This design was run with a modified .lib file in place of the original IHP SG13G2 PDK's. Gate delays, capacitances and power were changed (see the excerpt below), so these are not the results of the original IHP SG13G2. The PDK's .lef, .gds and wire RC files are unchanged.

$ cat src/rtl/add_serial_arbiter.sv
// add_serial_arbiter: shares one bit-serial add_serial adder among NREQ
// requesters. Round-robin grant, launch pulse, fixed-latency wait, sum
// capture, release pulse, then a tagged response held until accepted.
// Optional build macro: ADD_ARB_PRIO0_EN gives requester 0 fixed top
// priority; the remaining requesters round-robin among themselves.
module add_serial_arbiter #(
  parameter int NREQ        = 4,
  parameter int WIDTH       = 8,
  parameter int ADD_LATENCY = 11
) (
  input  logic                      clk,
  input  logic                      rst,
  input  logic [NREQ-1:0]           req,
  input  logic [NREQ*WIDTH-1:0]     req_a,
  input  logic [NREQ*WIDTH-1:0]     req_b,
  output logic [NREQ-1:0]           gnt,
  output logic                      add_en,
  output logic [WIDTH-1:0]          add_a,
  output logic [WIDTH-1:0]          add_b,
  input  logic [WIDTH-1:0]          add_out,
  output logic                      rsp_valid,
  output logic [$clog2(NREQ)-1:0]   rsp_id,
  output logic [WIDTH-1:0]          rsp_data,
  input  logic                      rsp_ready
);

  localparam int IW = $clog2(NREQ);
  localparam int CW = $clog2(ADD_LATENCY + 1);

  localparam logic [2:0] S_IDLE    = 3'd0;
  localparam logic [2:0] S_ISSUE   = 3'd1;
  localparam logic [2:0] S_WAIT    = 3'd2;
  localparam logic [2:0] S_RELEASE = 3'd3;
  localparam logic [2:0] S_RESP    = 3'd4;

  localparam logic [CW-1:0] LAT_LAST = CW'(ADD_LATENCY - 1);

  logic [2:0]       state;
  logic [IW-1:0]    rr_ptr;
  logic [CW-1:0]    lat_cnt;
  logic             found;
  logic [IW-1:0]    winner;
  logic [IW-1:0]    rr_next;
  logic [WIDTH-1:0] op_a [NREQ];
  logic [WIDTH-1:0] op_b [NREQ];

  // Unpack the flat operand buses into per-requester slices.
  always_comb begin
    for (int i = 0; i < NREQ; i++) begin
      op_a[i] = req_a[i*WIDTH +: WIDTH];
      op_b[i] = req_b[i*WIDTH +: WIDTH];
    end
  end

  // Winner search: first requesting index at or after rr_ptr, wrapping.
  always_comb begin
    logic [IW:0]   pos;
    logic [IW-1:0] cand;
    found  = 1'b0;
    winner = '0;
    pos    = '0;
    cand   = '0;
`ifdef ADD_ARB_PRIO0_EN
    if (req[0]) begin
      found  = 1'b1;
      winner = '0;
    end else begin
      for (int k = 0; k < NREQ; k++) begin
        pos = {1'b0, rr_ptr} + (IW+1)'(k);
        if (pos >= (IW+1)'(NREQ)) pos = pos - (IW+1)'(NREQ);
        cand = pos[IW-1:0];
        if (!found && cand != '0 && req[cand]) begin
          found  = 1'b1;
          winner = cand;
        end
      end
    end
`else
    for (int k = 0; k < NREQ; k++) begin
      pos = {1'b0, rr_ptr} + (IW+1)'(k);
      if (pos >= (IW+1)'(NREQ)) pos = pos - (IW+1)'(NREQ);
      cand = pos[IW-1:0];
      if (!found && req[cand]) begin
        found  = 1'b1;
        winner = cand;
      end
    end
`endif
  end

  assign rr_next = (winner == IW'(NREQ - 1)) ? '0 : winner + IW'(1);

  // Grant pulse, adder enable and response valid decode from the state.
  always_comb begin
    gnt = '0;
    if (state == S_ISSUE) gnt[rsp_id] = 1'b1;
    add_en    = (state == S_ISSUE) || (state == S_RELEASE);
    rsp_valid = (state == S_RESP);
  end

  // Sequencer: grant, launch, latency wait, capture, release, respond.
  always_ff @(posedge clk or posedge rst) begin
    if (rst) begin
      state    <= S_IDLE;
      rr_ptr   <= '0;
      lat_cnt  <= '0;
      add_a    <= '0;
      add_b    <= '0;
      rsp_id   <= '0;
      rsp_data <= '0;
    end else begin
      case (state)
        S_IDLE: begin
          if (found) begin
            // Operands stay registered until the next grant: the adder
            // keeps sampling operand bits while it shifts.
            add_a  <= op_a[winner];
            add_b  <= op_b[winner];
            rsp_id <= winner;
`ifdef ADD_ARB_PRIO0_EN
            if (winner != '0) rr_ptr <= rr_next;
`else
            rr_ptr <= rr_next;
`endif
            state  <= S_ISSUE;
          end
        end
        S_ISSUE: begin
          lat_cnt <= '0;
          state   <= S_WAIT;
        end
        S_WAIT: begin
          lat_cnt <= lat_cnt + CW'(1);
          // add_out is only meaningful on the last latency cycle.
          if (lat_cnt == LAT_LAST) begin
            rsp_data <= add_out;
            state    <= S_RELEASE;
          end
        end
        S_RELEASE: begin
          state <= S_RESP;
        end
        S_RESP: begin
          if (rsp_ready) state <= S_IDLE;
        end
        default: begin
          state <= S_IDLE;
        end
      endcase
    end
  end

endmodule

$ cat config.mk
export PLATFORM = ihp-sg13g2
export DESIGN_NAME = add_serial_arbiter
export DESIGN_NICKNAME = d
export VERILOG_FILES = /design/src/rtl/add_serial_arbiter.sv
export SDC_FILE = /design/constraint.sdc
export NUM_CORES = 1
export LEC_CHECK = 0
export ABC_AREA = 1
export ABC_CLOCK_PERIOD_IN_PS = 1450
export BUFFER_PORTS_ARGS = -buffer_cell sg13g2_buf_4
export CAP_MARGIN = 10
export CORE_ASPECT_RATIO = 1.75
export CORE_UTILIZATION = 45
export CTS_BUF_LIST = sg13g2_buf_4
export DETAILED_ROUTE_END_ITERATION = 6
export LIB_FILES = /design/modified/sg13g2_stdcell_typ_1p20V_25C.lib
export PLACE_DENSITY_LB_ADDON = 0.2
export SYNTH_ARGS = -nofsm -noshare
export SYNTH_HDL_FRONTEND = slang
export SYNTH_SLANG_ARGS = --single-unit
$ cat constraint.sdc
create_clock -name clk -period 1.45 [get_ports clk]
set_input_delay 0.2175 -clock clk [delete_from_list [all_inputs] [get_ports clk]]
set_output_delay 0.2175 -clock clk [all_outputs]
set_load 0.01 [all_outputs]
$ cat ihp-sg13g2_excerpts/config.mk
# From ihp-sg13g2/config.mk (excerpt)
# The design's config.mk overrides what is set with ?=.
export DONT_USE_CELLS += \
sg13g2_lgcp_1 \
sg13g2_sighold \
sg13g2_slgcp_1 \
sg13g2_dfrbp_2
export MIN_ROUTING_LAYER    ?= Metal2
export MAX_ROUTING_LAYER    ?= Metal5
$ cat ihp-sg13g2_excerpts/tech.lef
# From ihp-sg13g2/lef/sg13g2_tech.lef (excerpt)
LAYER Metal1
  TYPE ROUTING ;
  DIRECTION HORIZONTAL ;
  PITCH 0.42 ;
  WIDTH 0.16 ;
END Metal1
LAYER Metal2
  TYPE ROUTING ;
  DIRECTION VERTICAL ;
  PITCH 0.48 ;
  WIDTH 0.20 ;
END Metal2
LAYER Metal3
  TYPE ROUTING ;
  DIRECTION HORIZONTAL ;
  PITCH 0.42 ;
  WIDTH 0.20 ;
END Metal3
LAYER Metal4
  TYPE ROUTING ;
  DIRECTION VERTICAL ;
  PITCH 0.48 ;
  WIDTH 0.20 ;
END Metal4
LAYER Metal5
  TYPE ROUTING ;
  DIRECTION HORIZONTAL ;
  PITCH 0.42 ;
  WIDTH 0.20 ;
END Metal5
# From ihp-sg13g2/lef/sg13g2_stdcell.lef (excerpt)
SITE CoreSite
  CLASS CORE ;
  SIZE 0.48 BY 3.78 ;
END CoreSite
$ cat ihp-sg13g2_excerpts/setRC.tcl
# From ihp-sg13g2/setRC.tcl (excerpt)
# kohm/um and pF/um, for estimates until the routed wires are extracted.
set_layer_rc -layer Metal2 -resistance 2.53519E-03 -capacitance 1.69121E-04
set_layer_rc -layer Metal3 -resistance 1.54329E-03 -capacitance 1.82832E-04
set_layer_rc -layer Metal4 -resistance 6.31424E-04 -capacitance 1.66454E-04
set_layer_rc -layer Metal5 -resistance 6.84051E-04 -capacitance 8.57431E-05
set_wire_rc -signal -resistance 2.07259E-03 -capacitance 1.73072E-04
set_wire_rc -clock -resistance 2.48603E-03 -capacitance 1.44812E-04
$ cat ihp-sg13g2_excerpts/modified/cells.lib
/* Modified .lib (not the original IHP SG13G2 values) */
/* Excerpt of the modified library that the flow read. It holds, for a selection of cell families,
   the type with the most total area after synthesis (run 1). It also covers part of the worst setup
   path after synthesis (run 1). Delay tables are given for some arcs of that path, cut to the rows
   and columns near its slews and loads. Further tables are examples, with their first few index
   points only. Other cells, attributes and tables are omitted. */
/* /design/modified/sg13g2_stdcell_typ_1p20V_25C.lib (modified) */
library (sg13g2_stdcell_typ_1p20V_25C) {
  delay_model : table_lookup;
  capacitive_load_unit (1,pf);
  leakage_power_unit : "1pW";
  time_unit : "1ns";
  voltage_unit : "1V";
  nom_voltage : 1.2;
  power_lut_template (POWER_7x7ds1) {
    variable_1 : input_transition_time;
    variable_2 : total_output_net_capacitance;
  }
  lu_table_template (TIMING_DELAY_7x7ds1) {
    variable_1 : input_net_transition;
    variable_2 : total_output_net_capacitance;
  }
  power_lut_template (passive_POWER_7x1ds1) {
    variable_1 : input_transition_time;
  }
  cell (sg13g2_a21oi_1) {
    area : 9.072;
    cell_leakage_power : 87.0025;
    pin (Y) {
      direction : "output";
      function : "!((A1*A2)+B1)";
      timing () {
        related_pin : "A1";
        timing_sense : negative_unate;
        timing_type : combinational;
        cell_rise (TIMING_DELAY_7x7ds1) {
          index_1 ("0.0186, 0.0966, 0.174");
          index_2 ("0.001, 0.0234, 0.039");
          values ( \
            "0.050663, 0.192999, 0.290235", \
            "0.0784596, 0.228055, 0.325749", \
            "0.0936755, 0.257528, 0.356465" \
          );
        }
      }
    }
    pin (A1) {
      direction : "input";
      capacitance : 0.002381;
    }
    pin (A2) {
      direction : "input";
      capacitance : 0.0024091;
    }
    pin (B1) {
      direction : "input";
      capacitance : 0.00227385;
    }
  }
  cell (sg13g2_buf_8) {
    area : 23.5872;
    cell_leakage_power : 249.368;
    pin (X) {
      direction : "output";
      function : "A";
      timing () {
        related_pin : "A";
        timing_sense : positive_unate;
        timing_type : combinational;
        cell_fall (TIMING_DELAY_7x7ds1) {
          index_1 ("0.0186, 0.0966, 0.174");
          index_2 ("0.001, 0.1872, 0.312");
          values ( \
            "0.0857355, 0.174874, 0.223451", \
            "0.136269, 0.227053, 0.275711", \
            "0.169914, 0.263641, 0.31232" \
          );
        }
      }
      internal_power () {
        related_pin : "A";
        rise_power (POWER_7x7ds1) {
          index_1 ("0.0186, 0.0966, 0.174");
          index_2 ("0.001, 0.1872, 0.312");
          values ( \
            "0.0468706, 0.0522312, 0.0525023", \
            "0.0459473, 0.0496566, 0.0509392", \
            "0.0465243, 0.0488803, 0.0491731" \
          );
        }
      }
    }
    pin (A) {
      direction : "input";
      capacitance : 0.00865144;
    }
  }
  cell (sg13g2_dfrbpq_1) {
    area : 48.9888;
    cell_leakage_power : 398.202;
    pin (Q) {
      direction : "output";
      function : "IQ";
      timing () {
        related_pin : "CLK";
        timing_sense : non_unate;
        timing_type : rising_edge;
        cell_rise (TIMING_DELAY_7x7ds1) {
          index_1 ("0.0186, 0.0966");
          index_2 ("0.001, 0.0234");
          values ( \
            "0.198516, 0.281376", \
            "0.246231, 0.329822" \
          );
        }
      }
    }
    pin (CLK) {
      direction : "input";
      capacitance : 0.00221574;
      internal_power () {
        rise_power (passive_POWER_7x1ds1) {
          index_1 ("0.0186, 0.0966, 0.174");
          values ( \
            "0.0124829, 0.0120464, 0.0120762" \
          );
        }
      }
    }
    pin (D) {
      direction : "input";
      capacitance : 0.0011357;
    }
    pin (RESET_B) {
      direction : "input";
      capacitance : 0.00406933;
    }
    ff (IQ,IQN) {
      clear : "RESET_B'";
      clocked_on : "CLK";
      next_state : "D";
    }
  }
  cell (sg13g2_inv_1) {
    area : 5.4432;
    cell_leakage_power : 27.0914;
    pin (Y) {
      direction : "output";
      function : "!(A)";
      timing () {
        related_pin : "A";
        timing_sense : negative_unate;
        timing_type : combinational;
        cell_rise (TIMING_DELAY_7x7ds1) {
          index_1 ("0.0186, 0.0966");
          index_2 ("0.001, 0.0234, 0.039");
          values ( \
            "0.0345487, 0.142627, 0.21527", \
            "0.0669201, 0.213997, 0.289535" \
          );
        }
      }
    }
    pin (A) {
      direction : "input";
      capacitance : 0.00243733;
    }
  }
  cell (sg13g2_mux2_1) {
    area : 18.144;
    cell_leakage_power : 96.0722;
    pin (X) {
      direction : "output";
      function : "(!S*A0)+(S*A1)";
      timing () {
        related_pin : "A0";
        timing_sense : positive_unate;
        timing_type : combinational;
        cell_rise (TIMING_DELAY_7x7ds1) {
          index_1 ("0.0186, 0.0966");
          index_2 ("0.001, 0.0234, 0.039");
          values ( \
            "0.0715415, 0.135491, 0.175688", \
            "0.103701, 0.167952, 0.208236" \
          );
        }
      }
    }
    pin (A0) {
      direction : "input";
      capacitance : 0.00244688;
    }
    pin (A1) {
      direction : "input";
      capacitance : 0.00253846;
    }
    pin (S) {
      direction : "input";
      capacitance : 0.00444427;
    }
  }
  cell (sg13g2_nand2b_1) {
    area : 9.072;
    cell_leakage_power : 59.1643;
    pin (Y) {
      direction : "output";
      function : "!(!A_N*B)";
      timing () {
        related_pin : "B";
        timing_sense : negative_unate;
        timing_type : combinational;
        cell_rise (TIMING_DELAY_7x7ds1) {
          index_1 ("0.0186, 0.0966");
          index_2 ("0.001, 0.0234");
          values ( \
            "0.0303418, 0.104965", \
            "0.0607135, 0.15524" \
          );
        }
      }
      internal_power () {
        related_pin : "B";
        rise_power (POWER_7x7ds1) {
          index_1 ("0.0186, 0.0966, 0.174");
          index_2 ("0.001, 0.0234");
          values ( \
            "0.00193523, 0.00208026", \
            "0.00179819, 0.00195532", \
            "0.0019217, 0.00189817" \
          );
        }
      }
    }
    pin (A_N) {
      direction : "input";
      capacitance : 0.00230945;
    }
    pin (B) {
      direction : "input";
      capacitance : 0.00311613;
    }
  }
  cell (sg13g2_nand2b_2) {
    area : 14.5152;
    pin (Y) {
      direction : "output";
      function : "!(!A_N*B)";
      timing () {
        related_pin : "A_N";
        timing_sense : positive_unate;
        timing_type : combinational;
        cell_fall (TIMING_DELAY_7x7ds1) {
          index_1 ("0.0186, 0.0966");
          index_2 ("0.001, 0.0468");
          values ( \
            "0.0976878, 0.21835", \
            "0.141969, 0.262892" \
          );
        }
      }
    }
    pin (A_N) {
      direction : "input";
      capacitance : 0.00226567;
    }
    pin (B) {
      direction : "input";
      capacitance : 0.00578413;
    }
  }
  cell (sg13g2_nor2_1) {
    area : 7.2576;
    cell_leakage_power : 48.9249;
    pin (Y) {
      direction : "output";
      function : "!(A+B)";
    }
    pin (A) {
      direction : "input";
      capacitance : 0.00249336;
    }
    pin (B) {
      direction : "input";
      capacitance : 0.00239363;
    }
  }
  cell (sg13g2_nor2_2) {
    area : 10.8864;
    pin (Y) {
      direction : "output";
      function : "!(A+B)";
      timing () {
        related_pin : "B";
        timing_sense : negative_unate;
        timing_type : combinational;
        cell_rise (TIMING_DELAY_7x7ds1) {
          index_1 ("0.0186, 0.0966");
          index_2 ("0.001, 0.0234");
          values ( \
            "0.0472126, 0.150962", \
            "0.078409, 0.202528" \
          );
        }
      }
    }
    pin (A) {
      direction : "input";
      capacitance : 0.00475872;
    }
    pin (B) {
      direction : "input";
      capacitance : 0.00459554;
    }
  }
  cell (sg13g2_o21ai_1) {
    area : 9.072;
    cell_leakage_power : 75.984;
    pin (Y) {
      direction : "output";
      function : "!((A1+A2)*B1)";
      timing () {
        related_pin : "A1";
        timing_sense : negative_unate;
        timing_type : combinational;
        cell_rise (TIMING_DELAY_7x7ds1) {
          index_1 ("0.0186, 0.0966, 0.174");
          index_2 ("0.001, 0.0234");
          values ( \
            "0.103604, 0.346622", \
            "0.14779, 0.39685", \
            "0.17652, 0.439836" \
          );
        }
      }
    }
    pin (A1) {
      direction : "input";
      capacitance : 0.00310183;
    }
    pin (A2) {
      direction : "input";
      capacitance : 0.00307335;
    }
    pin (B1) {
      direction : "input";
      capacitance : 0.00295286;
    }
  }
  cell (sg13g2_xnor2_1) {
    area : 14.5152;
    cell_leakage_power : 77.9068;
    pin (Y) {
      direction : "output";
      function : "!(A^B)";
      timing () {
        related_pin : "B";
        timing_sense : non_unate;
        timing_type : combinational;
        cell_rise (TIMING_DELAY_7x7ds1) {
          index_1 ("0.0186, 0.0966");
          index_2 ("0.001, 0.0234");
          values ( \
            "0.042426, 0.162189", \
            "0.0678952, 0.194601" \
          );
        }
      }
    }
    pin (A) {
      direction : "input";
      capacitance : 0.00489096;
    }
    pin (B) {
      direction : "input";
      capacitance : 0.00442683;
    }
  }
}
(results with the modified .lib)
# ---- Cells and area after synthesis (run 1), for the excerpt's cell types
# cell count total_area_um2
set synth_cell_usage {}
lappend synth_cell_usage {dfrbpq_1 35 1714.6}
lappend synth_cell_usage {nand2b_1 54 489.9}
lappend synth_cell_usage {nand2b_2 13 188.7}
lappend synth_cell_usage {buf_8 7 165.1}
lappend synth_cell_usage {mux2_1 8 145.2}
lappend synth_cell_usage {a21oi_1 11 99.8}
lappend synth_cell_usage {inv_1 17 92.5}
lappend synth_cell_usage {nor2_1 8 58.1}
lappend synth_cell_usage {nor2_2 4 43.5}
lappend synth_cell_usage {o21ai_1 3 27.2}
lappend synth_cell_usage {xnor2_1 1 14.5}
lappend synth_cell_usage {{types not in the excerpt (14)} 126 1157.5}
lappend synth_cell_usage {total 287 4196.6}

# ---- Slew, load and delay along the worst setup path after synthesis (run 1)
# Ideal clock, no wire load.
dict set report synth_path_start {
  path_kind {register to register}
  launch_clock_arrival_ns 0.0000
}
# cell pins edge_in_out input_transition_ns output_load_pF arc_delay_ns
set synth_arcs {}
lappend synth_arcs {dfrbpq_1 CLK->Q rise->rise 0.0000 0.0175 0.2481}
lappend synth_arcs {buf_16 A->X rise->rise 0.1023 0.0459 0.1420}
lappend synth_arcs {xnor2_1 B->Y rise->rise 0.0395 0.0135 0.1172}
lappend synth_arcs {nand2b_1 A_N->Y rise->rise 0.1291 0.0083 0.1344}
lappend synth_arcs {nand2_2 A->Y rise->fall 0.0632 0.0074 0.0644}
lappend synth_arcs {nor2_2 B->Y fall->rise 0.0491 0.0093 0.1006}
lappend synth_arcs {nor2_2 B->Y rise->fall 0.0924 0.0066 0.0751}
lappend synth_arcs {nand2b_2 A_N->Y fall->fall 0.0482 0.0085 0.1343}
lappend synth_arcs {buf_8 A->X fall->fall 0.0506 0.0309 0.1209}
lappend synth_arcs {buf_4 A->X fall->fall 0.0382 0.0299 0.1251}
lappend synth_arcs {nand2b_1 B->Y fall->rise 0.0517 0.0030 0.0506}
lappend synth_arcs {nand3_1 A->Y rise->fall 0.0388 0.0029 0.0725}
lappend synth_arcs {nand3_1 A->Y fall->rise 0.0611 0.0011 0.0452}
dict set report synth_path_end {
  t_arrival_ns 1.4305
  required_ns 1.2961
  path_slack_ns -0.1344
}

(results with the modified .lib)
==> results of run 1 <==
## cell usage after synthesis, types with 5 or more instances
cell type and count:
nand2b_1 54, nand3_1 47, nand2_1 46, dfrbpq_1 35, inv_1 17, nand2b_2 13
a21oi_1 11, mux2_1 8, nor2_1 8, buf_8 7, nor2b_1 6, nand2_2 5
nor3_1 5
## metal layers
metal	track usage (%)	routed length, microns	vias up
Metal3	11.2	3900	53
Metal1	-	-	1301
Metal4	0.364	274	0
Metal5	0	0	-
Metal2	24.8	6330	1019
## registers in the layout, summed over array words and instances (netlist names)
name      count
add_a         8
add_b         8
rsp_data      8
lat_cnt       4
state         3
rr_ptr        2
rsp_id        2
## area by class of cell
| type | instances | area [sq um] | area share, % |
|---|---|---|---|
| inverters | 18 | 122 | 1.90 |
| flip-flops and latches | 35 | 1720 | 26.9 |
| clock inverters | 7 | 38.1 | 0.596 |
| multi-input cells | 222 | 2200 | 34.4 |
| repair buffers | 165 | 2180 | 34.2 |
| clock buffers | 9 | 131 | 2.04 |
## repair_timing
item | 4_1_cts | 5_1_grt
setup endpoints to repair | 24 | 36
resized for setup | 22 | 4
setup buffers | 6 | 3
pin swaps | 12 | 5
## worst max-delay path, stage by stage (launching register included)
cell and delay (ps):
dfrbpq_2 330, buf_2 170, nand2_2 80, a21oi_2 120, nand2_1 90, nand2_1 70, nand2_2 70, nand2_1 60
nand2b_2 170, buf_1 160, nor2_2 120, a21oi_1 60, a22oi_1 80
## kinds of logic (layout without fill, tap and decap cells)
kind of cell	Yosys count	after routing
buf+inv	30	199
simple gates	191	191
flops	35	35
mux	8	8
xor+xnor	1	1
compound gates	22	22
## metrics by stage
stage | area, sq um | setup slack (ps) | TNS [ps]
2_1_floorplan | 4220 | -111 | -1670
4_1_cts | 6350 | -276 | -5300
5_1_grt | 6390 | -462 | -9240
3_3_place_gp | 6020 | -244 | -4250
3_5_place_dp | 6020 | -375 | -5570
6_report | 6390 | -266 | -5050
## how the worst max path moves through the flow
stage,from,to,cells past startpoint
final,rr_ptr[0]$_DFFE_PP0P_,rr_ptr[1]$_DFFE_PP0P_,12
after global routing,rr_ptr[0]$_DFFE_PP0P_,rr_ptr[1]$_DFFE_PP0P_,11
after CTS,rr_ptr[0]$_DFFE_PP0P_,add_b[6]$_DFFE_PP0P_,12
after detailed placement,rr_ptr[0]$_DFFE_PP0P_,add_a[5]$_DFFE_PP0P_,12
after global placement,rr_ptr[0]$_DFFE_PP0P_,add_b[4]$_DFFE_PP0P_,10
after floorplan,rr_ptr[0]$_DFFE_PP0P_,add_a[3]$_DFFE_PP0P_,12
==> metrics.txt, run 1 <==
outcome=finished, violations left; failing checks=setup timing; final worst path period share=118%; Setup-failing EPs final=24; commonest non-fill, non-tap cell in the layout=buf_4; MaxCap Viol Count=0; Compound-Gate Fraction of Synth Area=around 5.5%; Core Area=between 0.009 and 0.01 sq mm; Min Hold Slack=109 ps; Die Span X=108 microns; final core occ=between 70% and 80%; top_reg_cell synth=dfrbpq_1; TAP cells=0; clock root buffer=buf_4; Final Slew Violations=0; max frequency=between 500 and 600 MHz; total track usage=8.55%; worst r2r src=rr_ptr[0]$_DFFE_PP0P_; post-synthesis xor/xnor area fraction=less than 1%; Die Y-Extent=around 160 microns; DRT antenna net count=0; total CTS buffers=9; Startpoint Class=flip-flop; CTS tree=done; Initial Util=46.4%; initial antenna violation count=0; CP required=roughly 1600 ps; Layout Nets=between 500 and 600; yosys warns=1; Avg WL per Cell=~23 microns; final cell count without fillers=approximately 460; max-fanout violation count=0; fin crit period=1720 ps; Final Skew=roughly 8 ps; synthesized cell area=~0.0042 sq mm; Worst slew margin=roughly 88%; pin count of the biggest net entering global routing=9; worst skew pair latency=about 320 ps; Post-Route WL=10.5 mm; # clock sinks=35; share of the yosys chip area belonging to registers=40.9%; R2R cell count=12; r2r setup slk=-270 ps; DR iter-0 viols=between 90 and 100; share of cells above drive strength 1=between 40 and 50%; grt total ovfl=0; commonest cells after routing, fill and taps aside=buf_4, nand2b_1, nand3_1; clock slew at the register clock pins of the worst setup and hold paths=~50 ps; IO Port Bufs=110; largest area contributor in the netlist=dfrbpq_1; final setup margin=-266 ps; main combinational cell family by area after synthesis=simple AND/OR/NAND/NOR gates; Synth top area share=40.9%; post-synthesis simple-gate area fraction=41.2%; synthesized flop and latch total=35; WHS Path Cells=2; Mean Syn Cell Area=approximately 15 sq um; r2r endpoint=rr_ptr[1]$_DFFE_PP0P_; Syn Nets=roughly 370; clock buffer depth=2; mux share of post-synthesis cell area=under 10%; ANT cells=0; Via density=5.20; vias in the first global route=2468; Final GP Congestion=0.600; critical path class=flip-flop to flip-flop; H-tree levels=3; Yosys cell types=25; hpwl dp=between 8 and 9 mm; die area=0.0176 sq mm; Area Overhead vs Synth=52.3%; worst slew pin tran=between 300 and 400 ps; Syn Inst Count=287; final hold vios=0; Layout fillers=469; critical hold path startpoint=add_out[2]; RSZ-0062 raised after global routing=yes; DRC=0; via count=~2400; Hold Buf Count CTS=0; Synth area leaders=dfrbpq_1, nand2b_1, nand3_1, nand2_1, nand2b_2; Hold WC Path Type=primary input to flip-flop; placed instance count=432; Crit Path Max Fanout=8; WHS Endpoint=rsp_data[2]$_DFFE_PP0P_; first-pass GRT wire length=16.5 mm; WP data arrival=1870 ps; IO Count=~110; crit path capture type=flip-flop; Core Rows=33; DRT Pass-1 Iters=4
Power of run 1 is left out: the tool's default activity adds up to more than one toggle a clock period on the data nets, which glitch-free logic cannot reach.
==> run 2, diff against run 1 <==
--- a/config.mk
+++ b/config.mk
@@ -5,16 +5,16 @@
 export SDC_FILE = /design/constraint.sdc
 export NUM_CORES = 1
 export LEC_CHECK = 0
-export ABC_AREA = 1
 export ABC_CLOCK_PERIOD_IN_PS = 1450
 export BUFFER_PORTS_ARGS = -buffer_cell sg13g2_buf_4
 export CAP_MARGIN = 10
 export CORE_ASPECT_RATIO = 1.75
-export CORE_UTILIZATION = 45
+export CORE_UTILIZATION = 44
 export CTS_BUF_LIST = sg13g2_buf_4
 export DETAILED_ROUTE_END_ITERATION = 6
 export LIB_FILES = /design/modified/sg13g2_stdcell_typ_1p20V_25C.lib
 export PLACE_DENSITY_LB_ADDON = 0.2
+export SETUP_SLACK_MARGIN = 0.05
 export SYNTH_ARGS = -nofsm -noshare
 export SYNTH_HDL_FRONTEND = slang
 export SYNTH_SLANG_ARGS = --single-unit
(results with the modified .lib)
==> metrics.txt, run 2 <==
DRT Pass-1 Iters=4; Via density=approximately 5.5; commonest non-fill, non-tap cell in the layout=buf_4; die area=approximately 0.016 sq mm; r2r setup slk=20 ps; worst r2r src=rr_ptr[0]$_DFFE_PP0P_; Synth area leaders=dfrbpq_1, mux4_1, mux2_1, a21oi_1, o21ai_1; final hold vios=0; WHS Path Cells=2; Peak VDD IR=7250 uV; first-pass GRT wire length=12.8 mm; Layout Nets=approximately 380; Setup-failing EPs final=0; share of the yosys chip area belonging to registers=48.4%; total CTS buffers=9; clock root buffer=buf_4; Hold Buf Count CTS=0; most frequent cell after synthesis=dfrbpq_1; pre-CTS WS=-146 ps; Die Y-Extent=between 150 and 200 microns; Syn Nets=roughly 230; Mean Syn Cell Area=~23 sq um; Layout fillers=between 300 and 400; ANT cells=0; clock slew at the register clock pins of the worst setup and hold paths=~60 ps; IO Port Bufs=between 100 and 150; placed instance count=about 280; final cell count without fillers=303; vias in the first global route=roughly 1800; Final GP Congestion=about 0.57; Core Rows=31; initial antenna violation count=0; Final Power=5.11 mW; Synth top area share=48.4%; Worst slew margin=85.8%; Die Span X=103 microns; TAP cells=0; top_reg_cell synth=dfrbpq_1; total track usage=7.69%; Final Slew Violations=0; crit path capture type=output port; Yosys cell types=25; outcome=finished clean; DR iter-0 viols=between 90 and 100; Avg WL per Cell=between 20 and 30 microns; DRT antenna net count=0; commonest cells after routing, fill and taps aside=buf_4, dfrbpq_1, mux2_1; Pleak=102 nW; clock buffer depth=2; Core Area=slightly below 0.008 sq mm; # clock sinks=35; RSZ-0062 raised after global routing=yes; worst slew pin tran=about 360 ps; largest area contributor in the netlist=dfrbpq_1; WHS Endpoint=rsp_data[5]$_DFFE_PP0P_; final setup margin=between 10 and 15 ps; Area Overhead vs Synth=59.7%; synthesized cell area=between 0.003 and 0.004 sq mm; Final Skew=between 10 and 15 ps; yosys warns=1; critical hold path startpoint=add_out[5]; hpwl dp=about 7.1 mm; r2r endpoint=add_b[2]$_DFFE_PP0P_; Post-synth top cells=dfrbpq_1, mux2_1, mux4_1; R2R cell count=7; Initial Util=between 40% and 50%; Hold WC Path Type=primary input to flip-flop; Startpoint Class=flip-flop; Post-Route WL=between 8 and 9 mm; H-tree levels=3; pin count of the biggest net entering global routing=9; synthesized flop and latch total=35; DRC=0; CTS tree=done; final worst path period share=99.1%; via count=about 1700; MaxCap Viol Count=0; worst skew pair latency=320 ps; WP data arrival=around 1200 ps; Top Registers=add_a x8, add_b x8, rsp_data x8; CP required=around 1200 ps; Syn Inst Count=155; max frequency=696 MHz; max-fanout violation count=0; share of cells above drive strength 1=50.2%; IO Count=approximately 110; Pwr Density=903 mW/mm^2; critical path class=flip-flop to output port; fin crit period=~1400 ps; Crit Path Max Fanout=5; grt total ovfl=0
run 2: changes by cell type after synthesis, moves of 5 or more:
cell	delta
o21ai_1	+6
mux2_1	+17
inv_1	-5
nand2b_2	-13
mux4_1	+16
nand2_2	-5
buf_8	-6
nand3_1	-45
nand2b_1	-51
nand2_1	-44
run 2: cell families after synthesis:
| kind of cell | synth area share (%) |
|---|---|
| compound gates | 6.97 |
| flops | 48.4 |
| buf+inv | 5.79 |
| xor+xnor | 0.820 |
| mux | 30.0 |
| simple gates | 7.99 |
run 2: how the worst max path moves through the flow:
stage          slack, ps                   from  cells after the start               endpoint
2_1_floorplan         60                 req[2]                      7   add_a[7]$_DFFE_PP0P_
3_3_place_gp        -110                 req[2]                      6   add_b[2]$_DFFE_PP0P_
3_5_place_dp        -150                 req[2]                      7  rr_ptr[1]$_DFFE_PP0P_
4_1_cts              -20   state[1]$_DFFE_PP0P_                      3              rsp_valid
5_1_grt              -70  rr_ptr[0]$_DFFE_PP0P_                      7   add_b[2]$_DFFE_PP0P_
6_report              10   state[2]$_DFFE_PP0P_                      5                 gnt[1]
run 2: final cells by class:
cell class	count	area, sq um	share of cell area [%]
Multi-Input combinational cell	98	1700	30.0
Timing Repair Buffer	144	1990	35.2
Sequential cell	35	1730	30.5
Inverter	12	81.6	1.44
Clock buffer	9	131	2.31
Clock inverter	5	27.2	0.481
run 2: critical path, cell delays in order (launching register included):
cell      delay, ps
dfrbpq_2        270
inv_4            50
nand2_2         100
buf_1           140
nor4_2          140
buf_4           200
run 2: what timing repair did:
item	CTS	global route
resized for setup	11	16
pin swaps	1	4
setup buffers	2	9
setup endpoints to repair	26	31
run 2: power breakdown:
part / internal, mW / switching [mW] / total (mW)
Sequential: 2.14 / 0.189 / 2.33
Combinational: 1.54 / 0.742 / 2.28
Clock: 0.300 / 0.201 / 0.502
Total: 3.97 / 1.13 / 5.11
run 2: metrics by stage:
stage / area, sq um / hold WS [ps] / setup TNS (ps) / util (%)
2_1_floorplan: 3540 / 350 / 0 / -
3_3_place_gp: 5300 / 358 / -1980 / 67.3
3_5_place_dp: 5300 / 359 / -2520 / 67.3
4_1_cts: 5530 / 94.4 / -26.1 / 70.2
5_1_grt: 5660 / 82.9 / -826 / 71.8
6_report: 5660 / 109 / 0 / 71.8
run 2: layer usage:
| metal | vias up | wire, microns | global-route usage [%] |
|---|---|---|---|
| Metal5 | - | 0 | 0 |
| Metal4 | 0 | 107 | 0 |
| Metal3 | 13 | 3360 | 10.9 |
| Metal2 | 728 | 5160 | 21.3 |
| Metal1 | 915 | - | - |
Power figures use the tool's default switching activity.
==> run 3, diff against run 2 <==
--- a/config.mk
+++ b/config.mk
@@ -10,7 +10,7 @@
 export CAP_MARGIN = 10
 export CORE_ASPECT_RATIO = 1.75
 export CORE_UTILIZATION = 44
-export CTS_BUF_LIST = sg13g2_buf_4
+export CTS_BUF_LIST = sg13g2_buf_8
 export DETAILED_ROUTE_END_ITERATION = 6
 export LIB_FILES = /design/modified/sg13g2_stdcell_typ_1p20V_25C.lib
 export PLACE_DENSITY_LB_ADDON = 0.2
(results with the modified .lib)
==> metrics.txt, run 3 (same netlist as run 2, synthesis figures left out) <==
IO Port Bufs=between 100 and 150; CP required=between 1500 and 2000 ps; placed cell areas=around 0.0053 sq mm; max frequency=approximately 700 MHz; final hold vios=0; share of cells above drive strength 1=between 40% and 50%; slowest cell delay on critical path=around 240 ps; total track usage=under 10%; final instance area=between 0.005 and 0.006 sq mm; pin count of the biggest net entering global routing=9; worst-path cell chain=nor2b_1, a21o_1, a221oi_1, buf_8, buf_16, mux4_1, mux2_1; Via density=5.56; DRT antenna net count=0; Crit Path Max Fanout=8; Hold WC Path Type=primary input to flip-flop; DRC=0; RSZ-0062 raised after global routing=yes; initial antenna violation count=0; Core Area=roughly 0.0079 sq mm; Area Overhead vs Synth=61.6%; MaxCap Viol Count=0; CP delay by family, top=buffers and inverters; CTS tree=done; fin crit period=~1400 ps; GRT Metal4 Usage=0%; first-pass GRT wire length=between 10 and 15 mm; outcome=finished clean; clock buffer depth=2; busiest grt layer=Metal2; Min Hold Slack=~190 ps; Die Y-Extent=154 microns; grt total ovfl=0; Final Skew=around 2.8 ps; die area=~0.016 sq mm; Core Rows=31; DR iter-0 viols=just over 90; clock slew at the register clock pins of the worst setup and hold paths=30 ps; Setup-failing EPs final=0; Final GP Congestion=approximately 0.57; placed instance count=279; Buf/Inv on CP=2; ANT cells=0; # clock sinks=35; max-fanout violation count=0; Layout Nets=between 300 and 400; Peak VDD IR=around 7800 uV; Top Registers=add_a x8, add_b x8, rsp_data x8; crit path capture type=flip-flop; H-tree levels=3; vias in the first global route=between 1500 and 2000; Initial Util=between 40% and 50%; final core occ=72.7%; critical path class=flip-flop to flip-flop; Startpoint Class=flip-flop; Die Span X=slightly above 100 microns; Pwr Density=952 mW/mm^2; total CTS buffers=9; TAP cells=0; Global Route Metal3 Usage=about 11%; final worst path period share=between 90% and 100%; worst slew pin tran=roughly 330 ps; via count=about 1700; Final Slew Violations=0; Post-Route WL=roughly 8.7 mm; Final Power=5.45 mW; DRT Pass-1 Iters=4; worst skew pair latency=roughly 240 ps; commonest cells after routing, fill and taps aside=buf_4, dfrbpq_1, mux2_1; CP max stage cell=dfrbpq_2; Metal2 Usage GRT=~22%; Pleak=just over 100 nW; final cell count without fillers=300; WP data arrival=roughly 1500 ps; hpwl dp=between 7 and 8 mm; clock root buffer=buf_8; Worst slew margin=86.6%; commonest non-fill, non-tap cell in the layout=buf_4; Avg WL per Cell=between 20 and 30 microns; IO Count=between 100 and 150
-- run 3: changes by cell type in the layout (fill, tap and decap cells not counted), moves of 3 or more --
| cell | previous run | this run |
|---|---|---|
| buf_1 | 23 | 20 |
| dfrbpq_2 | 7 | 4 |
| buf_8 | 6 | 14 |
| buf_4 | 120 | 110 |
| dfrbpq_1 | 28 | 31 |
-- run 3: worst paths after layout --
path / slack, ps / cells past startpoint / from / endpoint
worst max-delay path: 10 / 7 / rr_ptr[0]$_DFFE_PP0P_ / add_b[2]$_DFFE_PP0P_
worst min-delay path: 190 / 2 / add_out[0] / rsp_data[0]$_DFFE_PP0P_
worst max register to register: 10 / 7 / rr_ptr[0]$_DFFE_PP0P_ / add_b[2]$_DFFE_PP0P_
worst min register to register: 370 / 1 / add_b[0]$_DFFE_PP0P_ / add_b[0]$_DFFE_PP0P_
max in group asynchronous: 570 / 3 / rst / add_a[4]$_DFFE_PP0P_
min in group asynchronous: 470 / 2 / rst / rsp_data[5]$_DFFE_PP0P_
-- run 3: what timing repair did --
item                       in CTS  in global routing
setup endpoints to repair      25                 33
setup buffers                   2                  6
hold buffers                    0                  0
resized for setup               8                 15
pin swaps                       1                  6
gates cloned                    0                  0
-- run 3: through the flow --
stage	setup WS, ps	TNS (ps)
finish	13.6	0
global route	-72.7	-748
CTS	-10.4	-14.5
detailed placement	-146	-2520
global placement	-113	-1980
floorplan	60.9	0
-- run 3: worst reg2reg max path, stage by stage (launching register included) --
cell      delay [ps]
dfrbpq_2         240
nor2b_1           50
a21o_1           120
a221oi_1         220
buf_8            220
buf_16           130
mux4_1           200
mux2_1           110
-- run 3: power by group --
group | switching (mW) | internal, mW
sequential | 0.187 | 2.13
clock | 0.238 | 0.588
combinational | 0.751 | 1.55
-- run 3: layout make-up --
class,count,area [sq um]
sequential,35,1720
inverter,12,78.0
clock buffer,9,212
timing repair buffer,141,1990
fill,327,2150
multi-input combinational,98,1700
clock inverter,5,27.2
-- run 3: metal layers --
layer	wire length [microns]	up-vias
Metal4	72	0
Metal1	-	912
Metal3	3370	11
Metal5	0	-
Metal2	5230	745
